===== config.mk =====
export PLATFORM = asap7
export DESIGN_NAME = inst_fetch
export DESIGN_NICKNAME = d
export VERILOG_FILES = /design/src/rtl/fetch_pkg.sv /design/src/rtl/fetch_skid_buf.sv /design/src/rtl/inst_fetch.sv
export SDC_FILE = /design/constraint.sdc
export NUM_CORES = 1
export LEC_CHECK = 0
export ABC_AREA = 1
export BUFFER_PORTS_ARGS = -buffer_cell BUFx3_ASAP7_75t_R
export CAP_MARGIN = 20
export CORE_ASPECT_RATIO = 0.75
export CORE_UTILIZATION = 58
export CORNER = BC
export CTS_CLUSTER_SIZE = 30
export DETAILED_ROUTE_END_ITERATION = 10
export GPL_TIMING_DRIVEN = 0
export PLACE_DENSITY_LB_ADDON = 0.2
export SYNTH_ARGS = -nofsm -noshare
export SYNTH_HDL_FRONTEND = slang
export SYNTH_HIERARCHICAL = 1
export SYNTH_MINIMUM_KEEP_SIZE = 0
export SYNTH_SLANG_ARGS = --single-unit

===== constraint.sdc =====
# times in ps, capacitances in fF
create_clock -name clk -period 240 [get_ports clk]
set_clock_uncertainty 20 [all_clocks]
set_input_delay 12 -clock clk [delete_from_list [all_inputs] [get_ports clk]]
set_output_delay 12 -clock clk [all_outputs]
set_load 2 [all_outputs]

===== src/rtl/fetch_pkg.sv =====
// Shared types for the instruction fetch stage: widths, FSM states and the
// {pc, instruction} entry that travels from the fetch stage to decode.
package fetch_pkg;

  localparam int FETCH_WIDTH    = 32;
  localparam int FETCH_ADDRSIZE = 12;

  typedef enum logic [1:0] {
    IDLE   = 2'd0,
    FETCH  = 2'd1,
    HALTED = 2'd2
  } fetch_state_t;

  typedef struct packed {
    logic [FETCH_ADDRSIZE-1:0] pc;
    logic [FETCH_WIDTH-1:0]    data;
  } fetch_entry_t;

endpackage


===== src/rtl/fetch_skid_buf.sv =====
// Two-entry FIFO of fetched {pc, instruction} pairs. The head is always
// presented; flush empties the buffer and wins over a simultaneous push.
module fetch_skid_buf
  import fetch_pkg::*;
(
  input  logic         clk,
  input  logic         reset,
  input  logic         push,
  input  fetch_entry_t push_entry,
  input  logic         pop,
  input  logic         flush,
  output fetch_entry_t head,
  output logic [1:0]   count,
  output logic         valid
);

  fetch_entry_t [1:0] ent_q;
  logic               wr_ptr, rd_ptr;

  // Storage, pointers and occupancy; pop is only ever asserted while non-empty
  // and push only while not full, so no guard is needed here.
  always_ff @(posedge clk or negedge reset) begin
    if (!reset) begin
      ent_q  <= '0;
      wr_ptr <= 1'b0;
      rd_ptr <= 1'b0;
      count  <= 2'd0;
    end else if (flush) begin
      wr_ptr <= 1'b0;
      rd_ptr <= 1'b0;
      count  <= 2'd0;
    end else begin
      if (push) begin
        ent_q[wr_ptr] <= push_entry;
        wr_ptr        <= ~wr_ptr;
      end
      if (pop) rd_ptr <= ~rd_ptr;
      case ({push, pop})
        2'b10:   count <= count + 2'd1;
        2'b01:   count <= count - 2'd1;
        default: count <= count;
      endcase
    end
  end

  assign head  = ent_q[rd_ptr];
  assign valid = (count != 2'd0);

endmodule


===== src/rtl/inst_fetch.sv =====
// Instruction fetch stage: owns the PC, issues reads to a synchronous-read
// instruction memory, tags returning words with their PC and hands them to
// decode through a 2-entry skid buffer. Redirects flush everything in flight.
module inst_fetch
  import fetch_pkg::*;
#(
  parameter int                  WIDTH    = FETCH_WIDTH,
  parameter int                  ADDRSIZE = FETCH_ADDRSIZE,
  parameter logic [ADDRSIZE-1:0] RESET_PC = '0,
  parameter int                  DEPTH    = 2
) (
  input  logic                clk,
  input  logic                reset,
  input  logic                start,
  input  logic                halt,
  input  logic                redirect_valid,
  input  logic [ADDRSIZE-1:0] redirect_pc,
  output logic [ADDRSIZE-1:0] mem_addr,
  input  logic [WIDTH-1:0]    mem_rdata,
  output logic                inst_valid,
  input  logic                inst_ready,
  output logic [WIDTH-1:0]    inst_data,
  output logic [ADDRSIZE-1:0] inst_pc,
  output logic                busy
);

  // Buffer capacity used by the issue rule; the buffer itself is fixed at 2.
  localparam logic [2:0] CAP = 3'(DEPTH);

  fetch_state_t        state_q, state_d;
  logic [ADDRSIZE-1:0] pc_q, inflight_pc;
  logic                inflight, discard;
  logic                pop, push, issue;
  logic [1:0]          count;
  logic [2:0]          occ;
  fetch_entry_t        push_entry, head;
  logic                head_valid;

  assign pop = head_valid & inst_ready;

  // Entries that will be held after this cycle if nothing is issued now:
  // buffered + in flight - leaving. Issuing only below capacity makes
  // overflow impossible, so the buffer never has to push back.
  assign occ   = {1'b0, count} + {2'b00, inflight} - {2'b00, pop};
  assign issue = (state_q == FETCH) & ~halt & ~redirect_valid & (occ < CAP);

  // A word tagged for discard belongs to the pre-redirect stream.
  assign push            = inflight & ~discard;
  assign push_entry.pc   = inflight_pc;
  assign push_entry.data = mem_rdata;

  // Next-state logic; halt together with redirect still lands in HALTED.
  always_comb begin
    state_d = state_q;
    case (state_q)
      IDLE:    if (start) state_d = FETCH;
      FETCH:   if (halt)  state_d = HALTED;
      HALTED:  if (!halt) state_d = FETCH;
      default: state_d = IDLE;
    endcase
  end

  // State register.
  always_ff @(posedge clk or negedge reset) begin
    if (!reset) state_q <= IDLE;
    else        state_q <= state_d;
  end

  // PC and in-flight tracking; redirect overrides sequential advance.
  always_ff @(posedge clk or negedge reset) begin
    if (!reset) begin
      pc_q        <= RESET_PC;
      inflight    <= 1'b0;
      inflight_pc <= '0;
      discard     <= 1'b0;
    end else begin
      inflight <= issue;
      discard  <= redirect_valid & inflight;
      if (issue) inflight_pc <= pc_q;
      if (redirect_valid) pc_q <= redirect_pc;
      else if (issue)     pc_q <= pc_q + ADDRSIZE'(1);
    end
  end

  fetch_skid_buf u_buf (
    .clk        (clk),
    .reset      (reset),
    .push       (push),
    .push_entry (push_entry),
    .pop        (pop),
    .flush      (redirect_valid),
    .head       (head),
    .count      (count),
    .valid      (head_valid)
  );

  assign mem_addr   = pc_q;
  assign inst_valid = head_valid;
  assign inst_data  = head.data;
  assign inst_pc    = head.pc;
  assign busy       = (state_q == FETCH) | inflight | (count != 2'd0);

endmodule


==> metrics.txt <==
Initial Utilization=59.0%; run status=finished, violations left; worst skew pair latency=63 ps; core area=157 sq um; CP endpoint=inst_data[13]; # DRC=0; HPWL Detailed=1350 um; Total GRT Usage=13.0%; combinational family with the most area after synthesis=simple AND/OR/NAND/NOR gates; final critical-path share of the clock period=103%; Clock transition at path regs=around 11 ps; dpl cells=approximately 950; Critical Path Source Type=register; Slew @ Worst Pin=222 ps; Syn. warnings=33; Root Driver=BUFx4; pre-CTS setup slack=a little under 7 ps; chip height=13.0 um; Synth Register Bits=120; Via density=6.57; HP Class=in -> async; Routability Congestion=~0.57; CP Data Arrival Time=about 210 ps; DR iter-0 viols=roughly 160; total gr overflow=0; area grow syn2layout=50.8%; I/O Buffers=between 100 and 150; VDD IR-drop max=~9700 uV; Synth area leader=DFFASRHQNx1; most frequent cells in the layout=348 x BUFx2, 120 x DFFASRHQNx1, 120 x TIEHIx1; largest net degree at the start of global routing=62; Clock Sinks=120; Worst path max stage delay=around 40 ps; Netlist cell types=27; RR Endpoint=u_buf/ent_q[4]; routed vias=around 8.7k; post-synthesis compound-gate area fraction=roughly a fifth; global-route wire length before repair=3610 um; DR WL/cell=roughly 2.1 um; first-pass detailed-route iteration total=4; Worst path top cell family by delay=buffers and inverters; Crit. End Element=primary output; area of the multi-input gates=around 40 sq um; sequential area share after synthesis=48.9%; leakage power=between 0.08 and 0.09 uW; crit path buf inv count=3; Final Instance Count excl. Fillers=roughly 1.3k; RSZ-0062 raised after global routing=yes; WP data required=208 ps; Slew headroom=between 30 and 40%; XOR/XNOR Fraction of Synth Area=1.38%; Slew Viols, Final=0; CTS tree=built; row count=40; adder-cell area share of the yosys netlist=0%; CP Max Fanout=10; CTS max path bufs=2; Post-Syn Area per Cell=about 0.14 sq um; register area=approximately 45 sq um; Tmin final=approximately 250 ps; Routed Antenna Nets=0; Synth Cell Area=roughly 93 sq um; Filler Cell Count=between 500 and 600; critical path class=reg -> out; Hold Fails Final Rpt=0; Worst path depth=5; IO Count=between 100 and 150; largest cells by area after synthesis=DFFASRHQNx1 49%, NOR2x1 11%, AOI21x1 7.3%; Setup TNS=-54.4 ps; CTS Buf Count=17; Max Cap Violations=0; crit-path cells=BUFx2 -> BUFx2 -> NOR2x1 -> AO21x1 -> BUFx3; # setup viols final=24; critical register-to-register path startpoint=inflight; Final nets=roughly 1.3k; full die area=215 sq um; H-tree levels=4; Post-Synthesis Cells=646; most used cell along the critical path=BUFx2; die width=about 17 um; Antenna diodes=0; vias in the first global route=~7.5k; failing checks=negative setup slack; commonest non-fill, non-tap cell in the layout=BUFx2; Peak Freq=about 4.1 GHz; PD cells=around 28000 mW/mm^2; fraction of layout cells with a size suffix above 1=around 49%; reg-to-reg setup timing slack=3 ps; crit path launch=u_buf/rd_ptr; simple logic cell fraction of the synthesized area=roughly 22%; drt total wl=2760 um; Reg2Reg Depth=8; critical path's slowest cell=DFFASRHQNx1; worst setup margin=-6.67 ps; top-area cell type share of the netlist area=48.9%
==> worst min path at each step <==
stage                    from  slack, ps               to  depth (start not counted)
2_1_floorplan           reset        -25          discard                          0
3_3_place_gp    mem_rdata[20]          6  u_buf/ent_q[20]                          3
3_5_place_dp    mem_rdata[28]          6  u_buf/ent_q[28]                          3
4_1_cts        redirect_valid        -53     u_buf/rd_ptr                          3
5_1_grt                 reset       0.07   inflight_pc[6]                          7
6_report                reset       0.04   inflight_pc[5]                          7
==> layer usage <==
layer	wire [um]	vias up	global-route usage [%]
M4	385	119	3.59
M5	108	0	3.48
M2	768	4579	28.3
M6	0	0	0
M1	-	3051	-
M3	1490	903	28.3
M7	0	-	0
==> synth_stat cells <==
library cell	n
NAND3x2	1
INVx3	2
BUFx3	3
INVx2	3
NOR2x2	5
NAND2x1	76
BUFx2	18
BUFx6f	8
AND2x2	11
BUFx4f	6
AND3x1	2
OAI21x1	7
AOI21x1	58
INVx4	1
NOR3x1	3
INVx1	77
OR4x1	2
NAND3x1	2
XOR2x2	6
AO21x1	49
DFFASRHQNx1	120
TIEHIx1	2
OA21x2	53
XNOR2x2	2
NOR2x1	113
NAND2x2	6
AO21x2	10
==> metrics by stage <==
| step | area (sq um) | power (uW) | utilization (%) | hold slack (ps) |
|---|---|---|---|---|
| finish | 140 | 3920 | 89.0 | 0.0356 |
| global route | 140 | 4010 | 89.0 | 0.0699 |
| CTS | 130 | 3760 | 82.9 | -52.9 |
| detailed placement | 110 | 2670 | 70.1 | 6.27 |
| global placement | 110 | 2650 | 69.7 | 5.84 |
| floorplan | 98.1 | 2250 | - | -24.9 |
==> registers in the layout (all words and copies together), names as in the netlist <==
signal,cells
discard,1
u_buf/count,2
u_buf/rd_ptr,1
mem_addr,12
u_buf/ent_q,88
u_buf/wr_ptr,1
state_q,2
inflight,1
inflight_pc,12
==> cell type report <==
type / count / share of cell area [%]
flip-flops and latches: 120 / 32.5
inverters: 83 / 2.70
plain buffers: 35 / 2.47
clock buffers: 28 / 3.72
well taps: 80 / 1.66
tie cells: 120 / 3.74
repair buffers: 440 / 24.4
multi-input cells: 406 / 28.6
clock inverters: 4 / 0.218
==> timing repair <==
item,4_1_cts,5_1_grt
setup buffers,0,4
hold buffers,200,128
setup endpoints to repair,0,85
endpoints found under the hold margin,228,78
gates resized for setup,0,2
==> worst register-to-register path: stages (launching register included) <==
cell,delay (ps)
DFFASRHQNx1,51
INVx3,13
AND2x2,28
NAND3x2,26
BUFx4f,29
NOR2x1,17
BUFx2,16
AOI21x1,9
BUFx2,15
==> kinds of logic (layout without fill, tap and decap cells) <==
kind of cell | count (synthesis) | in the layout
AND/OR/NAND/NOR | 221 | 221
AO/OA/AOI/OAI | 177 | 177
flip-flops | 120 | 120
buffers and inverters | 118 | 590
XOR/XNOR | 8 | 8
other | 2 | 120
==> report_power, final <==
group	internal [uW]	switching, uW
registers	1100	219
clock network	603	322
logic	886	793
Power figures use the tool's default switching activity.
